The PDK used here is ASAP7 with modified .lib files: the timing, capacitance and power values were changed, while the .lef, .gds and wire RC files are unchanged. All results below are for the modified .lib, and differ from what the original PDK gives.

<file path="config.mk">
export PLATFORM = asap7
export DESIGN_NAME = matrix_scan_driver
export DESIGN_NICKNAME = d
export VERILOG_FILES = /design/src/rtl/matrix_scan_pkg.sv /design/src/rtl/matrix_scan_driver_scan_timer.sv /design/src/rtl/matrix_scan_driver.sv
export SDC_FILE = /design/constraint.sdc
export NUM_CORES = 1
export LEC_CHECK = 0
export BUFFER_PORTS_ARGS = -buffer_cell BUFx2_ASAP7_75t_R
export CORE_ASPECT_RATIO = 0.6
export CORE_MARGIN = 2
export CORE_UTILIZATION = 38
export CORNER = TC
export DETAILED_ROUTE_END_ITERATION = 8
export GPL_ROUTABILITY_DRIVEN = 1
export PLACE_DENSITY = 0.63
export SYNTH_ARGS = -nofsm -noshare
export SYNTH_HDL_FRONTEND = slang
export SYNTH_SLANG_ARGS = --single-unit
export TC_NLDM_LIB_FILES = /design/modified/asap7sc7p5t_AO_RVT_TT_nldm_211120.lib /design/modified/asap7sc7p5t_INVBUF_RVT_TT_nldm_220122.lib /design/modified/asap7sc7p5t_OA_RVT_TT_nldm_211120.lib /design/modified/asap7sc7p5t_SIMPLE_RVT_TT_nldm_211120.lib /design/modified/asap7sc7p5t_SEQ_RVT_TT_nldm_220123.lib
</file>
<file path="constraint.sdc">
# times in ps, capacitances in fF
create_clock -name clk -period 610 [get_ports clk]
set_clock_uncertainty 5 [all_clocks]
set_input_delay 61 -clock clk [delete_from_list [all_inputs] [get_ports clk]]
set_output_delay 61 -clock clk [all_outputs]
set_load 1 [all_outputs]
</file>
<file path="src/rtl/matrix_scan_pkg.sv">
// Shared types and width helpers for the row-multiplexed LED matrix scanner.
package matrix_scan_pkg;

  typedef enum logic {
    ST_BLANK = 1'b0,
    ST_DRIVE = 1'b1
  } scan_state_e;

  localparam int BRIGHT_W = 4;
  localparam logic [BRIGHT_W-1:0] BRIGHT_RST = 4'hF;

  // Width of an index/counter that must hold values 0..n-1 (never narrower than 1 bit).
  function automatic int idx_w(input int n);
    return (n > 1) ? $clog2(n) : 1;
  endfunction

endpackage

</file>
<file path="src/rtl/matrix_scan_driver_scan_timer.sv">
// Slot and row counters for the matrix scanner; flags the frame boundary and the
// first cycle of each frame.
module scan_timer
  import matrix_scan_pkg::*;
#(
  parameter int ROWS  = 8,
  parameter int DWELL = 1024,
  parameter int ROW_W = idx_w(ROWS),
  parameter int CNT_W = idx_w(DWELL)
) (
  input  logic             clk,
  input  logic             rst_n,
  output logic [CNT_W-1:0] cnt_o,
  output logic [ROW_W-1:0] row_o,
  output logic             boundary_o,
  output logic             frame_start_o
);

  localparam logic [CNT_W-1:0] CNT_LAST = CNT_W'(DWELL - 1);
  localparam logic [ROW_W-1:0] ROW_LAST = ROW_W'(ROWS - 1);

  logic [CNT_W-1:0] cnt_q, cnt_d;
  logic [ROW_W-1:0] row_q, row_d;
  logic             slot_end;

  assign slot_end = (cnt_q == CNT_LAST);

  always_comb begin
    cnt_d = slot_end ? '0 : cnt_q + CNT_W'(1);
    row_d = row_q;
    if (slot_end) begin
      row_d = (row_q == ROW_LAST) ? '0 : row_q + ROW_W'(1);
    end
  end

  always_ff @(posedge clk or negedge rst_n) begin
    if (!rst_n) begin
      cnt_q <= '0;
      row_q <= '0;
    end else begin
      cnt_q <= cnt_d;
      row_q <= row_d;
    end
  end

  assign cnt_o      = cnt_q;
  assign row_o      = row_q;
  assign boundary_o = slot_end && (row_q == ROW_LAST);
  // Held low while in reset, so the very first cycle after release still pulses.
  assign frame_start_o = rst_n && (cnt_q == '0) && (row_q == '0);

endmodule

</file>
<file path="src/rtl/matrix_scan_driver.sv">
// Tear-free row-multiplexed LED matrix scanner with shadow/active frame buffers.
// Optional macro SCREEN_SCAN_BRIGHTNESS_EN adds a 4-bit per-frame brightness input.
module matrix_scan_driver
  import matrix_scan_pkg::*;
#(
  parameter int ROWS           = 8,
  parameter int COLS           = 16,
  parameter int DWELL          = 1024,
  parameter int BLANK          = 16,
  parameter bit COL_ACTIVE_LOW = 1'b0,
  parameter bit ROW_ACTIVE_LOW = 1'b0
) (
  input  logic                     clk,
  input  logic                     rst_n,
  input  logic [ROWS*COLS-1:0]     frame_data,
  input  logic                     frame_valid,
`ifdef SCREEN_SCAN_BRIGHTNESS_EN
  input  logic [BRIGHT_W-1:0]      brightness,
`endif
  output logic                     frame_ready,
  output logic [COLS-1:0]          columns,
  output logic [ROWS-1:0]          rows,
  output logic [$clog2(ROWS)-1:0]  row_idx,
  output logic                     frame_start
);

  localparam int ROW_W = $clog2(ROWS);
  localparam int CNT_W = idx_w(DWELL);

  localparam logic [COLS-1:0] COL_OFF = {COLS{COL_ACTIVE_LOW}};
  localparam logic [ROWS-1:0] ROW_OFF = {ROWS{ROW_ACTIVE_LOW}};

  logic [CNT_W-1:0]     cnt;
  logic [ROW_W-1:0]     row_cur;
  logic                 boundary;
  scan_state_e          state;

  logic [ROWS*COLS-1:0] shadow_q, shadow_d;
  logic [ROWS*COLS-1:0] active_q, active_d;
  logic                 pending_q, pending_d;
  logic                 take;

  logic [COLS-1:0]      cols_q, cols_d;
  logic [ROWS-1:0]      rows_q, rows_d;
  logic                 lit;
  logic [COLS-1:0]      row_bits [ROWS];

  scan_timer #(
    .ROWS  (ROWS),
    .DWELL (DWELL),
    .ROW_W (ROW_W),
    .CNT_W (CNT_W)
  ) u_timer (
    .clk           (clk),
    .rst_n         (rst_n),
    .cnt_o         (cnt),
    .row_o         (row_cur),
    .boundary_o    (boundary),
    .frame_start_o (frame_start)
  );

  // Frame buffers and handshake. A capture on the boundary cycle cannot also
  // swap, because the swap only looks at the registered pending flag.
  assign take        = frame_valid && !pending_q;
  assign frame_ready = !pending_q;

  always_comb begin
    shadow_d  = shadow_q;
    active_d  = active_q;
    pending_d = pending_q;
    if (boundary && pending_q) begin
      active_d  = shadow_q;
      pending_d = 1'b0;
    end
    if (take) begin
      shadow_d  = frame_data;
      pending_d = 1'b1;
    end
  end

  always_ff @(posedge clk or negedge rst_n) begin
    if (!rst_n) begin
      shadow_q  <= '0;
      active_q  <= '0;
      pending_q <= 1'b0;
    end else begin
      shadow_q  <= shadow_d;
      active_q  <= active_d;
      pending_q <= pending_d;
    end
  end

  // Row 0 lives in the most significant slice of the bitmap.
  for (genvar gi = 0; gi < ROWS; gi++) begin : g_rows
    assign row_bits[gi] = active_q[(ROWS-gi)*COLS-1 -: COLS];
  end

  if (BLANK == 0) begin : g_noblank
    assign state = ST_DRIVE;
  end else begin : g_blank
    assign state = (cnt < CNT_W'(BLANK)) ? ST_BLANK : ST_DRIVE;
  end

`ifdef SCREEN_SCAN_BRIGHTNESS_EN
  localparam int ON_W = CNT_W + BRIGHT_W + 1;
  localparam logic [ON_W-1:0] SPAN = ON_W'(DWELL - BLANK);

  logic [BRIGHT_W-1:0] bright_q, bright_d;
  logic [BRIGHT_W:0]   bright_p1;
  logic [ON_W-1:0]     on_len;
  logic [ON_W-1:0]     drive_off;

  // Brightness only changes between frames so a frame never mixes two levels.
  assign bright_d  = boundary ? brightness : bright_q;
  assign bright_p1 = {1'b0, bright_q} + (BRIGHT_W+1)'(1);
  assign on_len    = (SPAN * ON_W'(bright_p1)) >> BRIGHT_W;
  assign drive_off = ON_W'(cnt) - ON_W'(BLANK);

  always_ff @(posedge clk or negedge rst_n) begin
    if (!rst_n) begin
      bright_q <= BRIGHT_RST;
    end else begin
      bright_q <= bright_d;
    end
  end
`endif

  always_comb begin
    lit = (state == ST_DRIVE);
`ifdef SCREEN_SCAN_BRIGHTNESS_EN
    lit = lit && (drive_off < on_len);
`endif
    rows_d = (lit ? (ROWS'(1) << row_cur) : '0) ^ ROW_OFF;
    cols_d = (lit ? row_bits[row_cur] : '0) ^ COL_OFF;
  end

  always_ff @(posedge clk or negedge rst_n) begin
    if (!rst_n) begin
      rows_q <= ROW_OFF;
      cols_q <= COL_OFF;
    end else begin
      rows_q <= rows_d;
      cols_q <= cols_d;
    end
  end

  assign rows    = rows_q;
  assign columns = cols_q;
  assign row_idx = row_cur;

endmodule

</file>
<file path="asap7_excerpts/config.mk">
# Excerpt of asap7/config.mk
# A value set with ?= is a default, which the design's own settings replace.
export DONT_USE_CELLS          = *x1p*_ASAP7* *xp*_ASAP7*
export DONT_USE_CELLS          += SDF* ICG*
export IO_PLACER_H             ?= M4
export IO_PLACER_V             ?= M5
export PLACE_DENSITY ?= 0.60
export MIN_ROUTING_LAYER       ?= M2
export MIN_CLK_ROUTING_LAYER   ?= M4
export MAX_ROUTING_LAYER       ?= M7
</file>
<file path="asap7_excerpts/tech.lef">
# Excerpt of asap7/lef/asap7_tech_1x_201209.lef
LAYER M2
  TYPE ROUTING ;
  DIRECTION HORIZONTAL ;
  WIDTH 0.018 ;
  PITCH 0.045 0.036 ;
END M2
LAYER M3
  TYPE ROUTING ;
  DIRECTION VERTICAL ;
  PITCH 0.036 ;
  WIDTH 0.018 ;
END M3
LAYER M4
  TYPE ROUTING ;
  DIRECTION HORIZONTAL ;
  PITCH 0.048 ;
  WIDTH 0.024 ;
END M4
LAYER M5
  TYPE ROUTING ;
  DIRECTION VERTICAL ;
  PITCH 0.048 ;
  WIDTH 0.024 ;
END M5
LAYER M6
  TYPE ROUTING ;
  DIRECTION HORIZONTAL ;
  PITCH 0.064 ;
  WIDTH 0.032 ;
END M6
LAYER M7
  TYPE ROUTING ;
  DIRECTION VERTICAL ;
  PITCH 0.064 ;
  WIDTH 0.032 ;
  TYPE ROUTING ;
  DIRECTION VERTICAL ;
END M7
# Excerpt of asap7/lef/asap7sc7p5t_28_R_1x_220121a.lef
SITE asap7sc7p5t
  CLASS CORE ;
  SIZE 0.054 BY 0.270 ;
END asap7sc7p5t
</file>
<file path="asap7_excerpts/setRC.tcl">
# Excerpt of asap7/setRC.tcl
# kohm/um and fF/um, for estimates until the routed wires are extracted.
set_layer_rc -layer M2 -resistance 4.62311E-02 -capacitance 1.84542E-01
set_layer_rc -layer M3 -resistance 3.63251E-02 -capacitance 1.53955E-01
set_layer_rc -layer M4 -resistance 2.03083E-02 -capacitance 1.89434E-01
set_layer_rc -layer M5 -resistance 1.93005E-02 -capacitance 1.71593E-01
set_layer_rc -layer M6 -resistance 1.18619E-02 -capacitance 1.76146E-01
set_layer_rc -layer M7 -resistance 1.25311E-02 -capacitance 1.47030E-01
set_wire_rc -signal -resistance 3.23151E-02 -capacitance 1.73323E-01
set_wire_rc -clock -resistance 5.13971E-02 -capacitance 1.44549E-01
</file>
<file path="asap7_excerpts/modified/cells.lib">
/* Modified .lib (not the original ASAP7 values) */
/* An excerpt, not the whole library; the values are the modified ones that the flow read. Cells:
   for some kinds of gate, the type with the most total area after synthesis. It also covers part of
   the worst setup path after synthesis. Delay tables are given for some arcs of that path, cut to
   the rows and columns near its slews and loads. Of an arc's conditions, only those that set its
   delay on the path are kept. The other tables are samples, cut to their first index points. Units
   and nominal conditions, the same in each file, are given once. Everything else is left out. */
/* /design/modified/asap7sc7p5t_AO_RVT_TT_nldm_211120.lib (modified) */
library (asap7sc7p5t_AO_RVT_TT_nldm_211120) {
  delay_model : table_lookup;
  capacitive_load_unit (1,ff);
  leakage_power_unit : "1pW";
  time_unit : "1ps";
  voltage_unit : "1V";
  nom_voltage : 0.7;
  lu_table_template (delay_template_7x7_x1) {
    variable_1 : input_net_transition;
    variable_2 : total_output_net_capacitance;
  }
  power_lut_template (power_template_7x7_x1) {
    variable_1 : input_transition_time;
    variable_2 : total_output_net_capacitance;
  }
  cell (AOI21x1_ASAP7_75t_R) {
    area : 0.11664;
    leakage_power () {
      value : 87.6017;
    }
    pin (Y) {
      direction : output;
      function : "(!A1 * !B) + (!A2 * !B)";
      timing () {
        related_pin : "A1";
        timing_sense : negative_unate;
        timing_type : combinational;
        cell_rise (delay_template_7x7_x1) {
          index_1 ("5, 10, 20");
          index_2 ("0.36, 0.72, 1.44");
          values ( \
            "9.21087, 10.9334, 14.2433", \
            "10.6168, 12.323, 15.6527", \
            "12.7146, 14.7685, 18.4687" \
          );
        }
      }
      internal_power () {
        related_pin : "B";
        when : "(!A1 * !A2)";
        rise_power (power_template_7x7_x1) {
          index_1 ("5, 10");
          index_2 ("0.36, 0.72");
          values ( \
            "0.230828, 0.23442", \
            "0.2256, 0.230067" \
          );
        }
      }
    }
    pin (A1) {
      direction : input;
      capacitance : 0.967892;
    }
    pin (A2) {
      direction : input;
      capacitance : 0.838061;
    }
    pin (B) {
      direction : input;
      capacitance : 0.986902;
    }
  }
}
/* /design/modified/asap7sc7p5t_INVBUF_RVT_TT_nldm_220122.lib (modified) */
library (asap7sc7p5t_INVBUF_RVT_TT_nldm_211120) {
  lu_table_template (delay_template_7x7_x1) {
    variable_1 : input_net_transition;
    variable_2 : total_output_net_capacitance;
  }
  cell (BUFx2_ASAP7_75t_R) {
    area : 0.0729;
    leakage_power () {
      value : 132.333;
    }
    pin (Y) {
      direction : output;
      function : "A";
    }
    pin (A) {
      direction : input;
      capacitance : 0.603735;
    }
  }
  cell (BUFx6f_ASAP7_75t_R) {
    area : 0.1458;
    pin (Y) {
      direction : output;
      function : "A";
      timing () {
        related_pin : "A";
        timing_sense : positive_unate;
        timing_type : combinational;
        cell_fall (delay_template_7x7_x1) {
          index_1 ("10, 20, 40, 80");
          index_2 ("2.88, 5.76, 11.52");
          values ( \
            "22.2841, 25.1196, 29.8665", \
            "26.7881, 29.5834, 34.3308", \
            "34.3649, 37.2989, 42.2113", \
            "44.8289, 48.0228, 53.1401" \
          );
        }
      }
    }
    pin (A) {
      direction : input;
      capacitance : 1.35924;
    }
  }
  cell (INVx1_ASAP7_75t_R) {
    area : 0.04374;
    leakage_power () {
      value : 51.1588;
    }
    pin (Y) {
      direction : output;
      function : "!A";
      timing () {
        related_pin : "A";
        timing_sense : negative_unate;
        timing_type : combinational;
        cell_rise (delay_template_7x7_x1) {
          index_1 ("5, 10, 20");
          index_2 ("0.72, 1.44, 2.88");
          values ( \
            "6.69994, 9.54601, 15.1082", \
            "8.43838, 11.2674, 16.7935", \
            "11.2454, 14.8105, 20.5297" \
          );
        }
      }
    }
    pin (A) {
      direction : input;
      capacitance : 0.52074;
    }
  }
}
/* /design/modified/asap7sc7p5t_OA_RVT_TT_nldm_211120.lib (modified) */
library (asap7sc7p5t_OA_RVT_TT_nldm_211120) {
  lu_table_template (delay_template_7x7_x1) {
    variable_1 : input_net_transition;
    variable_2 : total_output_net_capacitance;
  }
  cell (OA211x2_ASAP7_75t_R) {
    area : 0.11664;
    leakage_power () {
      value : 137.848;
    }
    pin (Y) {
      direction : output;
      function : "(A1 * B * C) + (A2 * B * C)";
    }
    pin (A1) {
      direction : input;
      capacitance : 0.375831;
    }
    pin (A2) {
      direction : input;
      capacitance : 0.398019;
    }
    pin (B) {
      direction : input;
      capacitance : 0.303235;
    }
    pin (C) {
      direction : input;
      capacitance : 0.31143;
    }
  }
  cell (OA21x2_ASAP7_75t_R) {
    area : 0.10206;
    pin (Y) {
      direction : output;
      function : "(A1 * B) + (A2 * B)";
      timing () {
        related_pin : "B";
        timing_sense : positive_unate;
        timing_type : combinational;
        when : "(A1 * !A2)";
        cell_rise (delay_template_7x7_x1) {
          index_1 ("20, 40");
          index_2 ("1.44, 2.88, 5.76");
          values ( \
            "45.166, 51.7355, 63.1582", \
            "52.4384, 59.0877, 70.6105" \
          );
        }
      }
    }
    pin (A1) {
      direction : input;
      capacitance : 0.427107;
    }
    pin (A2) {
      direction : input;
      capacitance : 0.450366;
    }
    pin (B) {
      direction : input;
      capacitance : 0.440944;
    }
  }
}
/* /design/modified/asap7sc7p5t_SIMPLE_RVT_TT_nldm_211120.lib (modified) */
library (asap7sc7p5t_SIMPLE_RVT_TT_nldm_211120) {
  lu_table_template (delay_template_7x7_x1) {
    variable_1 : input_net_transition;
    variable_2 : total_output_net_capacitance;
  }
  power_lut_template (power_template_7x7_x1) {
    variable_1 : input_transition_time;
    variable_2 : total_output_net_capacitance;
  }
  cell (AND2x2_ASAP7_75t_R) {
    area : 0.08748;
    leakage_power () {
      value : 119.829;
    }
    pin (Y) {
      direction : output;
      function : "(A * B)";
      timing () {
        related_pin : "A";
        timing_sense : positive_unate;
        timing_type : combinational;
        cell_rise (delay_template_7x7_x1) {
          index_1 ("5, 10");
          index_2 ("1.44, 2.88, 5.76");
          values ( \
            "18.4443, 21.8454, 27.7545", \
            "19.594, 22.9849, 28.9167" \
          );
        }
      }
      internal_power () {
        related_pin : "B";
        rise_power (power_template_7x7_x1) {
          index_1 ("5, 10, 20");
          index_2 ("1.44, 2.88, 5.76");
          values ( \
            "0.164591, 0.172043, 0.179673", \
            "0.161412, 0.168782, 0.176587", \
            "0.155686, 0.159963, 0.166769" \
          );
        }
      }
    }
    pin (A) {
      direction : input;
      capacitance : 0.492993;
    }
    pin (B) {
      direction : input;
      capacitance : 0.536848;
    }
  }
  cell (NAND2x1_ASAP7_75t_R) {
    area : 0.08748;
    leakage_power () {
      value : 73.9008;
    }
    pin (Y) {
      direction : output;
      function : "(!A) + (!B)";
      timing () {
        related_pin : "B";
        timing_sense : negative_unate;
        timing_type : combinational;
        cell_rise (delay_template_7x7_x1) {
          index_1 ("10, 20");
          index_2 ("0.72, 1.44");
          values ( \
            "11.6863, 15.1439", \
            "15.3047, 19.2969" \
          );
        }
      }
    }
    pin (A) {
      direction : input;
      capacitance : 0.970379;
    }
    pin (B) {
      direction : input;
      capacitance : 0.970524;
    }
  }
  cell (NOR2x1_ASAP7_75t_R) {
    area : 0.08748;
    leakage_power () {
      value : 65.6502;
    }
    pin (Y) {
      direction : output;
      function : "(!A * !B)";
      timing () {
        related_pin : "A";
        timing_sense : negative_unate;
        timing_type : combinational;
        cell_rise (delay_template_7x7_x1) {
          index_1 ("5, 10, 20");
          index_2 ("0.72, 1.44");
          values ( \
            "9.11622, 11.872", \
            "10.5931, 13.3707", \
            "12.938, 16.0287" \
          );
        }
      }
    }
    pin (A) {
      direction : input;
      capacitance : 0.791074;
    }
    pin (B) {
      direction : input;
      capacitance : 0.803572;
    }
  }
  cell (OR3x1_ASAP7_75t_R) {
    area : 0.08748;
    leakage_power () {
      value : 118.544;
    }
    pin (Y) {
      direction : output;
      function : "(A) + (B) + (C)";
      timing () {
        related_pin : "A";
        timing_sense : positive_unate;
        timing_type : combinational;
        cell_fall (delay_template_7x7_x1) {
          index_1 ("10, 20, 40");
          index_2 ("0.72, 1.44");
          values ( \
            "25.7142, 29.166", \
            "28.4697, 31.9132", \
            "33.723, 37.2444" \
          );
        }
      }
    }
    pin (A) {
      direction : input;
      capacitance : 0.66249;
    }
    pin (B) {
      direction : input;
      capacitance : 0.619429;
    }
    pin (C) {
      direction : input;
      capacitance : 0.61975;
    }
  }
  cell (TIEHIx1_ASAP7_75t_R) {
    area : 0.04374;
    leakage_power () {
      value : 0.745308;
    }
    pin (H) {
      direction : output;
      function : "1";
    }
  }
  cell (XOR2x2_ASAP7_75t_R) {
    area : 0.16038;
    leakage_power () {
      value : 318.262;
    }
    pin (Y) {
      direction : output;
      function : "(A * !B) + (!A * B)";
      timing () {
        related_pin : "A";
        timing_sense : positive_unate;
        timing_type : combinational;
        when : "!B";
        cell_rise (delay_template_7x7_x1) {
          index_1 ("5, 10");
          index_2 ("1.44, 2.88, 5.76");
          values ( \
            "32.0283, 37.4601, 46.7694", \
            "33.7055, 39.1337, 48.4428" \
          );
        }
      }
    }
    pin (A) {
      direction : input;
      capacitance : 1.01292;
    }
    pin (B) {
      direction : input;
      capacitance : 1.06923;
    }
  }
}
/* /design/modified/asap7sc7p5t_SEQ_RVT_TT_nldm_220123.lib (modified) */
library (asap7sc7p5t_SEQ_RVT_TT_nldm_220123) {
  lu_table_template (delay_template_7x7) {
    variable_1 : input_net_transition;
    variable_2 : total_output_net_capacitance;
  }
  power_lut_template (passive_power_template_7x1) {
    variable_1 : input_transition_time;
  }
  cell (DFFASRHQNx1_ASAP7_75t_R) {
    area : 0.37908;
    leakage_power () {
      value : 418.405;
    }
    pin (QN) {
      direction : output;
      function : "IQN";
      timing () {
        related_pin : "CLK";
        timing_sense : non_unate;
        timing_type : rising_edge;
        cell_fall (delay_template_7x7) {
          index_1 ("5, 10, 20");
          index_2 ("2.88, 5.76");
          values ( \
            "77.2985, 92.7421", \
            "79.2872, 94.7307", \
            "83.1521, 98.5984" \
          );
        }
      }
    }
    pin (CLK) {
      direction : input;
      capacitance : 0.430496;
      internal_power () {
        when : "(!D * !RESETN * !SETN * !QN)";
        rise_power (passive_power_template_7x1) {
          index_1 ("5, 10");
          values ( \
            "0.218951, 0.216569" \
          );
        }
      }
    }
    pin (D) {
      direction : input;
      capacitance : 0.522361;
    }
    pin (RESETN) {
      direction : input;
      capacitance : 0.688005;
    }
    pin (SETN) {
      direction : input;
      capacitance : 1.00389;
    }
    ff (IQN,IQNN) {
      clear : "!SETN";
      clocked_on : "CLK";
      next_state : "!D";
      preset : "!RESETN";
    }
  }
}
</file>
The following results are with the modified .lib, not the original.
# Word level (Yosys, flattened, before mapping)

Index checks and enable logic that the tools add are counted.

Register bits: 294
Bits in latches: 0
Bits in writable memories: 0
ROM bits: 0
Bits of input ports: 131
Output and inout port bits: 29
Memories kept: 0

Add/subtract/negate cells: 2
Multipliers: 0
Divide/modulo/power cells: 0
Order comparisons: 2
Eq/ne operators: 2
Shifts and indexed selects: 1
Mux-type cells: 9
Bitwise operators: 1
Reduce and logical (&&, ||, !) cells: 9

Operator list:

| operator              | number |
|---|---|
| $bmux 16 s3           | 1 |
| $mux 16               | 3 |
| $add 10x1->10 const B | 1 |
| $eq 10x10->1 const B  | 1 |
| $logic_not 10->1      | 1 |
| $lt 10x5->1 const B   | 1 |
| $mux 10               | 1 |
| $mux 8                | 1 |
| $shl 1x3->8 const A   | 1 |
| $logic_and 1x1->1     | 5 |
| $ge 4x4->1 const B    | 1 |
| $not 3->4             | 1 |
| $add 3x1->3 const B   | 1 |
| $eq 3x3->1 const B    | 1 |
| $logic_not 3->1       | 1 |
| $mux 3                | 1 |
| $mux 1                | 2 |
| $reduce_bool 2->1     | 1 |
| $logic_not 1->1       | 1 |

# Depth between registers and ports, before layout

Depth in word-level cells: 5
Mapped depth: 7
Gate-level depth less buffers: 4

# Hierarchy

A second synthesis with hierarchy kept.

Cells, all modules: 1230
Area total of the unflattened synthesis: 195.139 um2

By module, submodules not included:

| module             | times used | cells each | area an instance (um2) | sequential area each (um2) |
|---|---|---|---|---|
| matrix_scan_driver | 1          | 1175       | 186.274                | 106.521 |
| scan_timer         | 1          | 55         | 8.865                  | 4.928 |

# Least setup slack after synthesis

OpenSTA, ideal clock, no wires.

Kind: flip-flop to flip-flop
Start point: register u_timer.cnt_q[0] (netlist: u_timer.cnt_o[0])
End point: register active_q[116]
Setup time: 27.5 ps
Data arrival time: 309.5 ps
Slack: 267.9 ps
Stages on the path, launching flop included: 8
Clock period less this slack: 342.1 ps
Cell sequence: DFFASRHQNx1 -> OR5x1 -> BUFx6f -> OR3x1 -> BUFx6f -> BUFx6f -> NAND2x1 -> OA21x2

Word-level cells in the longest chain between the ends: 3

RTL lines:

| element                  | line                                | RTL |
|---|---|---|
| start: declaration       | matrix_scan_driver_scan_timer.sv:22 | `logic [CNT_W-1:0] cnt_q, cnt_d;` |
| start signal: assignment | matrix_scan_driver_scan_timer.sv:41 | `cnt_q <= cnt_d;` |
| $eq 10x10->1             | matrix_scan_driver_scan_timer.sv:26 | `assign slot_end = (cnt_q == CNT_LAST);` |
| $logic_and 1x1->1        | matrix_scan_driver_scan_timer.sv:48 | `assign boundary_o = slot_end && (row_q == ROW_LAST);` |
| $logic_and 1x1->1        | matrix_scan_driver.sv:71            | `if (boundary && pending_q) begin` |
| end signal: assignment   | matrix_scan_driver.sv:88            | `active_q <= active_d;` |
| end: declaration         | matrix_scan_driver.sv:39            | `logic [ROWS*COLS-1:0] active_q, active_d;` |

No other way between the ends.
A chain may end at the register's enable or synchronous reset.

# Worst setup path in the final report

Start point: register u_timer.row_q[0] (netlist: u_timer.row_o[0])
End point: output row_idx[0]

RTL lines:

| element                  | line                                | RTL |
|---|---|---|
| start: declaration       | matrix_scan_driver_scan_timer.sv:23 | `logic [ROW_W-1:0] row_q, row_d;` |
| start signal: assignment | matrix_scan_driver_scan_timer.sv:42 | `row_q <= row_d;` |
| end: declaration         | matrix_scan_driver.sv:23            | `output logic [$clog2(ROWS)-1:0] row_idx,` |

No word-level cell between the ends.

# Cells and area after synthesis, for the excerpt's cell types

Cells by type:

| library cell                  | number | area (um2) |
|---|---|---|
| DFFASRHQNx1                   | 294    | 111.450 |
| AOI21x1                       | 127    | 14.813 |
| AND2x2                        | 133    | 11.635 |
| NOR2x1                        | 130    | 11.372 |
| NAND2x1                       | 66     | 5.774 |
| BUFx2                         | 73     | 5.322 |
| OA211x2                       | 32     | 3.732 |
| OA21x2                        | 36     | 3.674 |
| INVx1                         | 61     | 2.668 |
| XOR2x2                        | 6      | 0.962 |
| BUFx6f                        | 3      | 0.437 |
| OR3x1                         | 4      | 0.350 |
| TIEHIx1                       | 1      | 0.044 |
| types not in the excerpt (13) | 207    | 19.464 |
| total                         | 1173   | 191.698 |

# Worst setup path after synthesis, arc by arc

OpenSTA, ideal clock, no wires.

Kind: flip-flop to flip-flop
Launch clock arrival: 0.0 ps

Arc by arc:

| library cell | pins      | transitions  | slew at the input (ps) | output load (fF) | cell delay (ps) | output arrival (ps) |
|---|---|---|---|---|---|---|
| DFFASRHQNx1  | CLK to QN | rise to fall | 0.0                    | 4.07             | 81.7            | 81.7 |
| OR5x1        | E to Y    | fall to fall | 52.5                   | 1.36             | 54.9            | 136.6 |
| BUFx6f       | A to Y    | fall to fall | 20.4                   | 7.70             | 31.3            | 167.9 |
| OR3x1        | A to Y    | fall to fall | 17.1                   | 1.36             | 30.7            | 198.7 |
| BUFx6f       | A to Y    | fall to fall | 16.2                   | 5.58             | 27.7            | 226.4 |
| BUFx6f       | A to Y    | fall to fall | 14.0                   | 8.31             | 29.0            | 255.4 |
| NAND2x1      | B to Y    | fall to rise | 17.8                   | 0.44             | 13.0            | 268.4 |
| OA21x2       | B to Y    | rise to rise | 20.4                   | 0.52             | 41.1            | 309.5 |

Data arrival time: 309.5 ps
Data required time: 577.5 ps
Slack: 267.9 ps

The following results are with the modified .lib, not the original.
==> flow_summary.yaml <==
power_and_ir_drop:
  ir_drop_mv: 1.91
  power_mw: 0.823
  p_sw_frac: 0.324
  pwr-share-comb: 0.134
  switchingPower_mw: 0.267
  p_leak_nw: 178
  p_clk_frac: 0.413
  p_per_area_nw_per_um2: 3420
  internal_power_mw: 0.556
  power_frac_seq: 0.453
sta:
  worst_pin_slew_ps: 313
  whs_ps: -1.36
  max_freq_mhz: 1680
  fin_crit_sh: 0.977
  hold_violations: 2
  grt_setup_unrepaired: "false"
  maxSlewViolCount: 0
  tns_ps: 0
  setup_viol: 0
  setup_ws_ps: 14.0
  finalCriticalPeriod_ps: 596
  max_slew_margin: 0.0233
yosys:
  synth_flop_cell: "DFFASRHQNx1"
  yosysSeqAreaShare: 0.581
  synth_async_sr_flop_share: 1.00
  syn-mean-instance-area_sq_um: 0.163
  synthCells: 1173
  ys_ff_latch: 294
  yosys_warnings: 1
  synth.distinct_cells: 26
  syn_area_sq_um: 192
critical_path:
  startpoint: "u_timer.row_o[0]"
  endpoint_kind: "primary output"
  r2r-start: "u_timer.row_o[0]"
  cp_max_fo: 105
  critical_path_class: "reg2out"
  critPathRequiredTime_ps: 544
  worst_setup_path_start_kind: "flip-flop"
  r2r_cells: 5
  worstPathArrival_ps: 530
final_layout:
  final_cell_mix: "416 x BUFx2, 294 x DFFASRHQNx1, 294 x TIEHIx1"
  final_nets: 1965
  n_antenna_cell: 0
  final_cell_area_sq_um: 241
  syn2layout_area_growth_pct: 25.6
  drive_gt1_frac: 0.363
  layout_commonest_cell: "BUFx2"
  fin_cells: 2000
  postLayoutCoreUtil: 0.489
job:
  max_cap_violations: 0
placed_design:
  port_buffers: 159
  pre_cts_ws_ps: 182
  placed_area_sq_um: 216
  dpl.cell_count: 1717
  dp_hpwl_um: 3150
  gp_congestion: 0.562
grt:
  grt_pass1_vias: 11800
  overflow: 0
  grt_pass1_wl_um: 6750
  grt_usage: 0.0741
  grt_max_degree: 120
cts:
  clkTransAtPathRegs_ps: 25
  cts_buffer_depth: 3
  cts_setup_buffers: 0
  numCtsBuffers: 15
  root_buffer: "BUFx8"
  cts_tree: "built"
  clock_sinks: 294
  insertion_delay_ps: 113
  htreeDepth: 1
floorplanning:
  rows: 63
  die_area_sq_um: 706
  core_sq_um: 492
  start_util: 0.389
  die_w_um: 33.0
  io_pins: 160
  fp.dieH_um: 21.4
route:
  wl_per_cell_um: 2.22
  drt_wl_total_um: 4430
  drc_errors: 0
  firstDrtPassIters: 4
  drtIter0Drc: 409
  vias_per_cell: 6.61
  vias: 13200
  drtAntennaViolNets: 0
outcome:
  violations: "negative hold slack"
  status: "finished with violations"
worst_hold_path:
  hp-class: "in2async"
[state kept, by name, indices dropped and copies added (netlist names)]
register       flops
active_q         128
shadow_q         128
columns           16
u_timer.cnt_o     10
rows               8
u_timer.row_o      3
pending_q          1
[cell usage after synthesis, types with 3 or more instances]
cell,instances,area share
DFFASRHQNx1,294,0.58
AO21x1,159,0.073
AND2x2,133,0.061
NOR2x1,130,0.059
AOI21x1,127,0.077
BUFx2,73,0.028
NAND2x1,66,0.030
INVx1,61,0.014
OA21x2,36,0.019
OA211x2,32,0.019
AO22x1,16,0.011
AND3x1,8,0.0037
XOR2x2,6,0.0050
BUFx3,4,0.0018
OAI21x1,4,0.0024
OR3x1,4,0.0018
AND4x1,3,0.0016
BUFx4f,3,0.0018
BUFx6f,3,0.0023
[path summary, 6_finish.rpt]
kind,endpoint,slack (ps)
min in group clk,shadow_q[110],9
worst min-delay path,active_q[16],-1
worst max-delay path,row_idx[0],14
worst max register to register,columns[6],122
max in group asynchronous,shadow_q[114],486
worst min register to register,active_q[26],59
[critical path: stages, from the launching register on]
cell and delay [ps]:
DFFASRHQNx1 80, BUFx6f 54, INVx3 125, BUFx2 61
[power groups by stage]
stage,clock [mW],combinational (mW),sequential [mW]
after floorplan,0,0.0567,0.375
after global placement,0,0.0829,0.382
after detailed placement,0,0.0838,0.382
after CTS,0.345,0.110,0.373
after global routing,0.361,0.118,0.375
final,0.340,0.110,0.372
[area by class of cell]
cell class	instances	area, sq um
fillers	2605	252
flip-flops and latches	294	111
multi-input cells	733	71.0
repair buffers	434	32.5
tie cells	294	12.9
clock buffers	18	4.87
well taps	158	4.61
inverters	62	2.74
clock inverters	7	0.744
[logic make-up after synthesis]
family / after synthesis / synth area share
compound gates: 374 / 0.202
xor+xnor: 8 / 0.00669
buf+inv: 145 / 0.0479
flops: 294 / 0.581
other cells: 1 / 0.000228
simple gates: 351 / 0.162
[timing repair]
item | CTS | global route
gates resized for setup | 0 | 1
endpoints found under the setup margin | 0 | 1
hold buffers | 258 | 0
hold endpoints to repair | 169 | 0
[metal layers]
metal  track usage  up-vias  routed length, um
M6               0        0                  0
M5          0.0160        0                165
M2           0.203     7535               1960
M7               0        -                  0
M3           0.129      708               1900
M4          0.0185      115                412
M1               -     4857                  -
No activity file was read; power rests on OpenSTA's default activity.
